## config.mk

```make
export PLATFORM = asap7
export DESIGN_NAME = fsk_modulator
export DESIGN_NICKNAME = d
export VERILOG_FILES = /design/src/rtl/fsk_pkg.sv /design/src/rtl/fsk_sine_lut.sv /design/src/rtl/fsk_modulator.sv
export SDC_FILE = /design/constraint.sdc
export NUM_CORES = 1
export LEC_CHECK = 0
export ABC_CLOCK_PERIOD_IN_PS = 530
export CORE_MARGIN = 2
export CORE_UTILIZATION = 57
export CORNER = TC
export CTS_BUF_LIST = BUFx8_ASAP7_75t_R
export DETAILED_ROUTE_END_ITERATION = 6
export DONT_BUFFER_PORTS = 1
export PLACE_DENSITY = 0.75
export SETUP_SLACK_MARGIN = 50.0
export SYNTH_ARGS = -nofsm -noshare
export SYNTH_HDL_FRONTEND = slang
export SYNTH_HIERARCHICAL = 1
export SYNTH_MINIMUM_KEEP_SIZE = 0
export SYNTH_SLANG_ARGS = --single-unit
```

## constraint.sdc

```tcl
# times in ps, capacitances in fF
create_clock -name clk -period 530 [get_ports clk]
set_clock_uncertainty 15 [all_clocks]
set_input_delay 0 -clock clk [delete_from_list [all_inputs] [get_ports clk]]
set_output_delay 0 -clock clk [all_outputs]
set_load 5 [all_outputs]
```

## src/rtl/fsk_pkg.sv

```systemverilog
// Shared constants and types for the CPFSK modulator: tuning words, mode
// encoding, FSM states and the symbol-to-tone mapping.
package fsk_pkg;

    // Tuning words for a 24-bit accumulator at 100 MHz: 1 MHz base, 0.5 MHz spacing.
    localparam int unsigned F0_FTW = 167772;
    localparam int unsigned DF_FTW = 83886;

    typedef enum logic [1:0] {
        MODE_16FSK = 2'd0,
        MODE_8FSK  = 2'd1,
        MODE_4FSK  = 2'd2,
        MODE_2FSK  = 2'd3
    } fsk_mode_e;

    typedef enum logic {
        ST_IDLE = 1'b0,
        ST_RUN  = 1'b1
    } fsk_state_e;

    // Spread the reduced alphabets across the full 16-tone grid.
    function automatic logic [3:0] tone_index(input fsk_mode_e mode, input logic [3:0] data);
        logic [3:0] tone;
        case (mode)
            MODE_16FSK: tone = data;
            MODE_8FSK:  tone = {data[2:0], 1'b0};
            MODE_4FSK:  tone = {data[1:0], 2'b00};
            MODE_2FSK:  tone = {data[0], 3'b000};
            default:    tone = data;
        endcase
        return tone;
    endfunction

endpackage

```

## src/rtl/fsk_sine_lut.sv

```systemverilog
// Quarter-wave sine magnitude ROM: mag = round(127*sin(pi/2*addr/64)).
module fsk_sine_lut (
    input  logic [5:0] addr,
    output logic [6:0] mag
);
    // NOTE: every path assigns mag (default arm included), so no latch is inferred.
    always_comb begin
        case (addr)
            6'd0:  mag = 7'd0;    6'd1:  mag = 7'd3;    6'd2:  mag = 7'd6;    6'd3:  mag = 7'd9;
            6'd4:  mag = 7'd12;   6'd5:  mag = 7'd16;   6'd6:  mag = 7'd19;   6'd7:  mag = 7'd22;
            6'd8:  mag = 7'd25;   6'd9:  mag = 7'd28;   6'd10: mag = 7'd31;   6'd11: mag = 7'd34;
            6'd12: mag = 7'd37;   6'd13: mag = 7'd40;   6'd14: mag = 7'd43;   6'd15: mag = 7'd46;
            6'd16: mag = 7'd49;   6'd17: mag = 7'd51;   6'd18: mag = 7'd54;   6'd19: mag = 7'd57;
            6'd20: mag = 7'd60;   6'd21: mag = 7'd63;   6'd22: mag = 7'd65;   6'd23: mag = 7'd68;
            6'd24: mag = 7'd71;   6'd25: mag = 7'd73;   6'd26: mag = 7'd76;   6'd27: mag = 7'd78;
            6'd28: mag = 7'd81;   6'd29: mag = 7'd83;   6'd30: mag = 7'd85;   6'd31: mag = 7'd88;
            6'd32: mag = 7'd90;   6'd33: mag = 7'd92;   6'd34: mag = 7'd94;   6'd35: mag = 7'd96;
            6'd36: mag = 7'd98;   6'd37: mag = 7'd100;  6'd38: mag = 7'd102;  6'd39: mag = 7'd104;
            6'd40: mag = 7'd106;  6'd41: mag = 7'd107;  6'd42: mag = 7'd109;  6'd43: mag = 7'd111;
            6'd44: mag = 7'd112;  6'd45: mag = 7'd113;  6'd46: mag = 7'd115;  6'd47: mag = 7'd116;
            6'd48: mag = 7'd117;  6'd49: mag = 7'd118;  6'd50: mag = 7'd120;  6'd51: mag = 7'd121;
            6'd52: mag = 7'd122;  6'd53: mag = 7'd122;  6'd54: mag = 7'd123;  6'd55: mag = 7'd124;
            6'd56: mag = 7'd125;  6'd57: mag = 7'd125;  6'd58: mag = 7'd126;  6'd59: mag = 7'd126;
            6'd60: mag = 7'd126;  6'd61: mag = 7'd127;  6'd62: mag = 7'd127;  6'd63: mag = 7'd127;
            default: mag = 7'd0;
        endcase
    end

endmodule

```

## src/rtl/fsk_modulator.sv

```systemverilog
// Continuous-phase M-FSK modulator: one-entry symbol holding register, symbol
// timer, phase accumulator and quarter-wave sine lookup producing 8-bit samples.
module fsk_modulator
    import fsk_pkg::*;
#(
    parameter int SYMBOL_CYCLES = 100,
    parameter int PHASE_W       = 24
) (
    input  logic       clk,
    input  logic       reset,
    input  logic       start,
    input  logic       stop,
    input  logic [1:0] mode,
    input  logic [3:0] data_in,
    input  logic       sym_valid,
    output logic       sym_ready,
    output logic [7:0] sample_out,
    output logic       sample_valid,
    output logic       sym_strobe,
    output logic       underrun,
    output logic       busy
);

    localparam int CNT_W = (SYMBOL_CYCLES > 1) ? $clog2(SYMBOL_CYCLES) : 1;
    localparam logic [CNT_W-1:0] CNT_LAST = CNT_W'(SYMBOL_CYCLES - 1);

    fsk_state_e         state, state_next;
    logic [CNT_W-1:0]   sym_cnt;
    logic [PHASE_W-1:0] phase;
    logic [PHASE_W-1:0] ftw;
    logic [3:0]         tone;
    logic [3:0]         hold_data;
    logic               hold_valid;
    logic               stop_pending;

    logic               start_now;
    logic               boundary;
    logic               stop_now;
    logic               load_now;
    logic               accept;

    logic [7:0]         quad_addr;
    logic [5:0]         lut_addr;
    logic [6:0]         lut_mag;
    logic [7:0]         sample_next;

    // FSM state register.
    // NOTE: sequential state uses non-blocking assignments so every flop samples pre-edge values.
    always_ff @(posedge clk or posedge reset) begin
        if (reset) state <= ST_IDLE;
        else       state <= state_next;
    end

    always_comb begin
        state_next = state;
        case (state)
            ST_IDLE: if (start) state_next = ST_RUN;
            ST_RUN:  if (boundary && stop_now) state_next = ST_IDLE;
            default: state_next = ST_IDLE;
        endcase
    end

    // Boundary and handshake decodes; a pending stop pre-empts the load.
    always_comb begin
        busy      = (state == ST_RUN);
        start_now = (state == ST_IDLE) && start;
        boundary  = start_now || (busy && (sym_cnt == CNT_LAST));
        stop_now  = busy && (stop_pending || stop);
        load_now  = boundary && hold_valid && !stop_now;
        sym_ready = !hold_valid || load_now;
    end

    assign accept = sym_valid && sym_ready;
    assign ftw    = PHASE_W'(F0_FTW) + PHASE_W'(tone) * PHASE_W'(DF_FTW);

    always_ff @(posedge clk or posedge reset) begin
        if (reset) begin
            hold_data    <= '0;
            hold_valid   <= 1'b0;
            tone         <= '0;
            stop_pending <= 1'b0;
            sym_cnt      <= '0;
            phase        <= '0;
            sym_strobe   <= 1'b0;
            underrun     <= 1'b0;
        end else begin
            if (accept) begin
                hold_data  <= data_in;
                hold_valid <= 1'b1;
            end else if (load_now) begin
                hold_valid <= 1'b0;
            end

            if (load_now) tone <= tone_index(fsk_mode_e'(mode), hold_data);

            sym_strobe <= load_now;
            underrun   <= boundary && !hold_valid && !stop_now;

            // Stop only matters in RUN; a stop alongside start in IDLE is dropped.
            if (!busy || (boundary && stop_now)) stop_pending <= 1'b0;
            else if (stop)                       stop_pending <= 1'b1;

            if (start_now)  sym_cnt <= '0;
            else if (busy)  sym_cnt <= (sym_cnt == CNT_LAST) ? '0 : sym_cnt + CNT_W'(1);

            if (start_now)  phase <= '0;
            else if (busy)  phase <= phase + ftw;
        end
    end

    // Quarter-wave folding: odd quadrants mirror the index, upper half negates.
    assign quad_addr = phase[PHASE_W-1 -: 8];
    assign lut_addr  = quad_addr[6] ? ~quad_addr[5:0] : quad_addr[5:0];

    fsk_sine_lut u_lut (
        .addr (lut_addr),
        .mag  (lut_mag)
    );

    assign sample_next = quad_addr[7] ? (8'd0 - {1'b0, lut_mag}) : {1'b0, lut_mag};

    always_ff @(posedge clk or posedge reset) begin
        if (reset) begin
            sample_out   <= '0;
            sample_valid <= 1'b0;
        end else if (busy && (state_next == ST_RUN)) begin
            sample_out   <= sample_next;
            sample_valid <= 1'b1;
        end else begin
            sample_out   <= '0;
            sample_valid <= 1'b0;
        end
    end

endmodule

```

==> results of run 1 <==
## how the worst max path moves through the flow
| stage | endpoint | slack [ps] | cells after the start |
|---|---|---|---|
| after detailed placement | sample_out[6] | 8 | 12 |
| after global placement | sample_out[6] | 20 | 12 |
| after global routing | sample_out[6] | 40 | 13 |
| after CTS | sample_out[6] | 48 | 14 |
| final | sample_out[6] | 48 | 13 |
| after floorplan | phase[21] | 48 | 14 |
## synthesized netlist by cell type (all sizes together)
cell       count
AND4           9
OAI22          4
OA33           1
OA222          1
AO33           1
DFFASRHQN     52
OR5            3
AOI21         10
OAI21         29
INV           69
AOI221         1
FA             2
NAND3          3
XNOR2         54
AO222          1
TIEHI          1
AO21          72
MAJ           11
OA31           1
OR2            9
AOI22          2
OR4           13
NOR3           1
NOR2          31
OR3           38
BUF           56
OA22           2
NAND2         49
OA21          41
AO32          12
AND2          49
XOR2          18
AO221         15
AND3          29
AO22          13
AND5           2
AOI211        10
AO31           2
OA211         18
## repair_timing
action	4_1_cts	5_1_grt
endpoints found under the hold margin	75	0
setup buffers	20	15
gates resized for setup	5	6
endpoints found under the setup margin	10	10
gates cloned	2	2
pin swaps	4	9
hold buffers	47	0
## flip-flops by register name, summed over array words and instances, names as in the netlist
signal        flops
sym_strobe        1
busy              1
hold_valid        1
sym_cnt           7
phase            23
hold_data         4
underrun          1
sample_valid      1
stop_pending      1
tone              4
sample_out        8
## per-layer routing
metal | up-vias | track usage (%) | wire (µm)
M3 | 498 | 18.6 | 1060
M4 | 23 | 1.99 | 220
M1 | 2738 | - | -
M2 | 4049 | 18.7 | 704
M7 | - | 0 | 0
M5 | 0 | 0.897 | 21
M6 | 0 | 0 | 0
## tightest hold or removal path: stages
cell     delay, ps
BUFx2           13
BUFx2           18
OR4x1           16
BUFx2           18
OAI21x1          6
BUFx2           17
## through the flow
stage	utilization [%]	instances	setup WS (ps)
floorplan	-	786	48.4
global route	66.5	936	39.9
finish	66.5	936	48.2
global placement	60.7	842	19.9
CTS	65.3	919	47.5
detailed placement	60.7	842	8.37
## cells by family after synthesis
| logic type | after synthesis |
|---|---|
| and+or+nand+nor | 236 |
| xor gates and xnor gates | 72 |
| DFF | 52 |
| buffers and inverters | 125 |
| AOI/OAI and AO/OA | 236 |
| other | 1 |
| adders and majority gates | 13 |
## cells in the final DEF, fill, tap and decap left out, drive strengths merged, types with 9 or more instances in the layout
cell         n
OR3         38
OA211       18
AND4         9
XOR2        19
AO22        13
NOR2        31
AND3        29
BUF        112
AO221       15
OAI21       29
DFFASRHQN   52
XNOR2       54
AOI21       10
NAND2       49
AO21        72
MAJ         11
TIEHI       52
OR4         13
AND2        49
AO32        12
AOI211      10
OA21        41
INV         71
OR2          9
## cell type report
class / instances / area [µm²] / area share, %
clock inverters: 3 / 0.525 / 0.521
flip-flops and latches: 52 / 19.7 / 19.5
inverters: 69 / 3.16 / 3.14
repair buffers: 107 / 9.37 / 9.30
multi-input cells: 558 / 62.3 / 61.8
tie cells: 52 / 2.27 / 2.26
well taps: 90 / 2.62 / 2.60
clock buffers: 5 / 0.875 / 0.868
==> metrics.txt, run 1 <==
worst r2r src=phase[22]; area leader, netlist=DFFASRHQNx1; maximum clock frequency=2.08 GHz; Crit Path Class=reg -> reg; wire length of the first global-routing pass=3170 µm; hold depth=6; drc violations=0; TritonCTS clock tree=built; GRT Residual Overflow=0; Critical path origin=phase[22]; die height=16.6 µm; clk buf depth=2; largest net degree at the start of global routing=34; R2R depth=13; yosys warns=33; Final Hold Fails=0; fillers=~760; Reg2Reg Setup Slack=slightly below 50 ps; wire length per cell=2.14 µm; Slew @ Worst Pin=150 ps; share of layout cells above drive strength 1=about two fifths; Num CTS Buffers=5; Hold Startpoint=mode[1]; root buffer cell=BUFx8; fin crit share=around nine tenths; Max stage delay on crit path=around 62 ps; Tot GR Track Use=8.41%; unrepaired setup endpoints after global routing=true; simple-gate share of the synthesized area=23.9%; Max FO, Critical Path=7; initial core utilization=about three fifths; Hold Path End=tone[0]; antenna fix cells=0; Vias/cell=7.81; startpoint types=flop; hpwl dp=1370 µm; Final setup viols=0; Setup crit end kind=flop; CP max stage cell=DFFASRHQNx1; area share of xor/xnor cells in the synthesized design=12.8%; core area=152 µm²; Cell Chain, Critical Path=BUFx3, XOR2x2, BUFx6f, NAND2x1, AO221x1, AND3x1, OR4x2, OR3x1, OR2x2, OA21x2, OA21x2, XOR2x2, AND2x2; die width=around 17 µm; Period minus WS final=482 ps; setup TNS=0 ps; worst hold margin=4.40 ps; NumNets Final=858; First-pass DRT Iterations=6; final WL=2000 µm; Largest delay share family, worst path=simple AND/OR/NAND/NOR gates; DRT antenna net count=0; # IOs=24; Slew Viols, Final=0; reg2reg end=sample_out[6]; Placed Instance Area=91.9 µm²; Seq/Total Area, Yosys=21.9%; mean post-synth cell area=0.122 µm²; CTS Sinks=52; # port buffers=0; share of the synthesized area in the top cell type=a little over a fifth; MaxCap Viol Count=0; largest family of logic cells by synthesized area=compound AO/OA/AOI/OAI gates; # rows=45; post-synthesis compound-gate area fraction=29.9%; Initial DRC Count=267; area grow syn2layout=12.0%; ranking of synthesized cells by area=DFFASRHQNx1 22%, XNOR2x2 9.4%, AO21x1 6.9%; status=complete, no violations; H-tree Lvls=2; GP Congestion=~0.58; fraction of the mapped netlist area in adder cells=2.06%; Total Die Area=274 µm²; Required @ worst endpoint=551 ps; clk slew on worst S/H paths=~23 ps; worst skew pair latency=approximately 53 ps; Distinct cells, synth=51; Vias=about 7300; mapped cell area=90.0 µm²; Worst Path Buf+Inv=2; vias in the first global route=6557; Rel. slew slack=53.2%; Syn Inst Count=735; Worst Path Arrival=503 ps; Min-Delay Path Class=in -> reg; Synth Register Bits=52; final instance area=~100 µm²
Power of run 1 is left out: the tool's default activity adds up to more than one toggle a clock period on the data nets, which glitch-free logic cannot reach.
==> run 2: changes to the inputs <==
Settings changed: SETUP_SLACK_MARGIN 50.0 to 15.0.
==> metrics.txt, run 2 (synthesis results as in run 1) <==
drc violations=0 (unchanged); TritonCTS clock tree=built; Period minus WS final=503 ps (+21.2 ps); hpwl dp=1400 µm (+2.8%); unrepaired setup endpoints after global routing=false; commonest non-fill, non-tap cell in the layout=AO21x1; First-pass DRT Iterations=4 (-2); DRT antenna net count=0 (unchanged); most frequent cells in the layout=71 x AO21x1, 64 x INVx1, 53 x XNOR2x2; largest net degree at the start of global routing=53 (+56%); worst skew pair latency=52 ps (about the same); MaxCap Viol Count=0 (unchanged); root buffer cell=BUFx8; GP Congestion=0.587 (+1.9%); Min-Delay Path Class=in -> async; wire length per cell=2.13 µm (-0.22%); Crit Path Class=reg -> reg; Total Die Area=274 µm² (unchanged); Rel. slew slack=22.6% (-31 points); GRT Residual Overflow=0 (unchanged); Critical path origin=phase[22]; maximum clock frequency=1.99 GHz (-4.2%); Tot GR Track Use=8.27% (-0.14 points); violated checks=negative hold slack; Max FO, Critical Path=15 (+8); final instance area=97.0 µm² (-3.8%); clk slew on worst S/H paths=23 ps (about the same); Final setup viols=0 (unchanged); antenna fix cells=0 (unchanged); Slew Viols, Final=0 (unchanged); area grow syn2layout=7.74%; setup TNS=0 ps (unchanged); Initial DRC Count=213 (-20%); H-tree Lvls=2 (unchanged); fin crit share=94.9% (+4.0 points); fillers=774 (+1.6%); status=finished, violations left; # IOs=24 (unchanged); die width=16.6 µm (unchanged); worst r2r src=phase[22]; Largest register FFs=23 (unchanged); Vias=7125 (-2.5%); Setup crit end kind=flop; initial core utilization=59.4% (unchanged); Worst Path Arrival=524 ps (+21 ps); Required @ worst endpoint=551 ps (about the same); vias in the first global route=6361 (-3.0%); final WL=1920 µm (-3.8%); # rows=45 (unchanged); core area=152 µm² (unchanged); fin util=64.0% (-2.5 points); Vias/cell=7.90 (+1.2%); CTS Sinks=52 (unchanged); die height=16.6 µm (unchanged); Biggest register=phase; Final Hold Fails=2 (+2); # port buffers=0 (unchanged); Placed Instance Area=92.3 µm² (+0.41%); NumNets Final=824 (-4.0%); wire length of the first global-routing pass=3120 µm (-1.5%); clk buf depth=2 (unchanged); startpoint types=flop; largest registers=phase: 23 flops, sample_out: 8 flops, sym_cnt: 7 flops; Num CTS Buffers=5 (unchanged); worst hold margin=-3.48 ps (-7.89 ps); share of layout cells above drive strength 1=36.8% (-3.2 points); Slew @ Worst Pin=248 ps (+97.8 ps)
## run 2: cell types whose count changed in the layout (fill, tap and decap cells not counted), moves of 2 or more
cell	previous run	this run
BUFx3	47	23
BUFx4f	3	0
INVx1	61	64
INVx2	7	4
AND2x2	46	48
AND2x4	3	1
AO21x1	69	71
AO21x2	3	1
BUFx10	2	0
BUFx2	47	45
BUFx4	2	0
## run 2: routing by layer
metal / GRT usage, % / up-vias / wire, µm
M3: 17.7 / 473 / 1010
M7: 0 / - / 0
M1: - / 2670 / -
M4: 1.75 / 21 / 182
M6: 0 / 0 / 0
M2: 19.1 / 3961 / 714
M5: 0.940 / 0 / 19
## run 2: final timing paths
| check | endpoint | slack (ps) | depth (start not counted) |
|---|---|---|---|
| max | sample_out[6] | 27 | 13 |
| min | hold_data[3] | -3 | 3 |
| max reg2reg | sample_out[6] | 27 | 13 |
| min reg2reg | sym_cnt[6] | 41 | 1 |
| max in group asynchronous | sample_out[2] | 445 | 3 |
| min in group clk | stop_pending | 4 | 6 |
## run 2: timing repair
| item | CTS | global route |
|---|---|---|
| setup endpoints to repair | 0 | 1 |
| hold endpoints to repair | 75 | 0 |
| setup buffers | 0 | 1 |
| resized for setup | 0 | 0 |
| hold buffers | 45 | 0 |
## run 2: area by class of cell
| cell class | instances | area [µm²] | area share (%) |
|---|---|---|---|
| clock buffer | 5 | 0.875 | 0.902 |
| multi-input combinational | 557 | 61.8 | 63.8 |
| timing repair buffer | 74 | 6.17 | 6.36 |
| tie | 52 | 2.27 | 2.34 |
| clock inverter | 3 | 0.379 | 0.391 |
| sequential | 52 | 19.7 | 20.3 |
| inverter | 69 | 3.12 | 3.22 |
| tap | 90 | 2.62 | 2.71 |
## run 2: through the flow
| stage | setup WS [ps] | instances |
|---|---|---|
| 3_5_place_dp | 21.9 | 848 |
| 5_1_grt | 17.9 | 902 |
| 6_report | 27.0 | 902 |
| 3_3_place_gp | 29.3 | 848 |
| 2_1_floorplan | 33.8 | 786 |
| 4_1_cts | 15.1 | 901 |
## run 2: critical path, stage by stage, from the launching register on
cell and delay, ps:
DFFASRHQNx1 63, BUFx6f 26, XOR2x2 59, INVx2 30, AND3x1 25, AO21x1 22, AO32x1 29, OR4x2 45
OR3x1 36, OR2x2 28, OA21x2 28, OA21x2 26, XOR2x2 32, AND2x2 19
Power of run 2 is left out for the same reason.
==> run 3: changes to the inputs <==
Settings changed: PLACE_DENSITY 0.75 to not set, PLACE_DENSITY_LB_ADDON set to 0.2.
==> metrics.txt, run 3 (synthesis results as in run 1) <==
status=finished, violations left; violated checks=negative hold slack; Vias/cell=7.93 (+0.44%); setup TNS=0 ps (unchanged); die height=16.6 µm (unchanged); startpoint types=flop; M3 wire length=1020 µm (+0.89%); drc violations=0 (unchanged); Max FO, Critical Path=15 (unchanged); M2 usage=19.9% (+0.82 points); largest registers=phase: 23 flops, sample_out: 8 flops, sym_cnt: 7 flops; largest net degree at the start of global routing=53 (unchanged); global routing usage on M3=17.7% (-0.021 points); Slew Viols, Final=0 (unchanged); maximum clock frequency=1.99 GHz (-0.15%); Crit Path Class=reg -> reg; Rel. slew slack=23.6% (+0.99 points); Total Die Area=274 µm² (unchanged); # IOs=24 (unchanged); final instance area=97.8 µm² (+0.78%); First-pass DRT Iterations=4 (unchanged); wire length of the first global-routing pass=3160 µm (+1.3%); GP Congestion=0.594 (+1.2%); Min-Delay Path Class=in -> async; # port buffers=0 (unchanged); antenna fix cells=0 (unchanged); MaxCap Viol Count=0 (unchanged); worst skew pair latency=53 ps (about the same); hpwl dp=1440 µm (+2.5%); clk slew on worst S/H paths=22 ps (about the same); Final Worst Setup Slack=26.2 ps (-0.774 ps); core area=152 µm² (unchanged); Cell Chain, Critical Path=BUFx3, XOR2x2, BUFx3, OR3x1, OA211x2, AOI211x1, OR4x2, OR3x1, OR2x2, OA21x2, OA21x2, XOR2x2, AND2x2; Worst Path Arrival=527 ps (+3 ps); Max stage delay on crit path=71 ps (+8 ps); Final setup viols=0 (unchanged); pre-CTS setup slack=25.9 ps (+3.94 ps); vias in the first global route=6332 (-0.46%); M4 Usage GRT=2.12% (+0.36 points); CP max stage cell=DFFASRHQNx1; most frequent cells in the layout=71 x AO21x1, 64 x INVx1, 53 x XNOR2x2; Biggest register=phase; worst hold margin=-3.87 ps (-0.386 ps); Period minus WS final=504 ps (+0.774 ps); share of layout cells above drive strength 1=37.4% (+0.62 points); Setup crit end kind=flop; commonest non-fill, non-tap cell in the layout=AO21x1; Largest register FFs=23 (unchanged); Final Hold Fails=4 (+2); area grow syn2layout=8.58%; unrepaired setup endpoints after global routing=false; NumNets Final=832 (+0.97%); Required @ worst endpoint=553 ps (+2 ps); Initial DRC Count=218 (+2.3%); GRT Residual Overflow=0 (unchanged); wire length per cell=2.18 µm (+2.1%); layer with the highest usage=M2; Placed Instance Area=92.5 µm² (+0.19%); R2R depth=13 (unchanged); clk buf depth=2 (unchanged); CTS Sinks=52 (unchanged); Tot GR Track Use=8.45% (+0.19 points); initial core utilization=59.4% (unchanged); # rows=45 (unchanged); M4 routed WL=227 µm (+25%); Num CTS Buffers=5 (unchanged); die width=16.6 µm (unchanged); Vias=7220 (+1.3%); root buffer cell=BUFx8; fin crit share=95.0% (+0.15 points); Slew @ Worst Pin=244 ps (-3.18 ps); WL M2=724 µm (+1.4%); CTS resizes=0 (unchanged); TritonCTS clock tree=built; final WL=1980 µm (+3.0%); H-tree Lvls=2 (unchanged); fillers=841 (+8.7%); DRT antenna net count=0 (unchanged)
==> run 3: path summary, 6_finish.rpt <==
check / startpoint / end / slack, ps
setup / recovery: phase[22] / sample_out[6] / 26
hold / removal: reset / hold_data[2] / -4
setup reg to reg: phase[22] / sample_out[6] / 26
hold reg to reg: sym_cnt[6] / sym_cnt[6] / 41
max in group asynchronous: reset / phase[23] / 447
min in group clk: stop / stop_pending / 5
==> run 3: area by class of cell <==
class / count / area (µm²) / share of cell area, %
Inverter: 69 / 3.12 / 3.19
Clock inverter: 3 / 0.379 / 0.388
Tap cell: 90 / 2.62 / 2.68
Clock buffer: 5 / 0.875 / 0.895
Timing Repair Buffer: 82 / 6.93 / 7.08
Sequential cell: 52 / 19.7 / 20.2
Tie cell: 52 / 2.27 / 2.33
Multi-Input combinational cell: 557 / 61.8 / 63.3
==> run 3: metrics by stage <==
step | cells | utilization [%]
after floorplan | 786 | -
after global placement | 850 | 61.0
after detailed placement | 850 | 61.0
after CTS | 903 | 64.0
after global routing | 910 | 64.5
final | 910 | 64.5
==> run 3: critical path, delay by kind of cell, from the launching register on <==
family	cells	cell delay, ps
xor gates and xnor gates	2	92
DFF	1	71
AOI/OAI and AO/OA	4	93
and+or+nand+nor	5	150
buffers and inverters	2	65
==> run 3: layer usage <==
metal	up-vias	share of wire, %
M1	2686	-
M2	4003	37
M3	510	51
M4	21	11
M5	0	0.71
M6	0	0
M7	-	0
==> run 3: what timing repair did <==
item	CTS	global route
hold buffers	45	0
hold endpoints to repair	74	0
setup buffers	0	7
setup endpoints to repair	0	1
Power of run 3 is left out for the same reason.
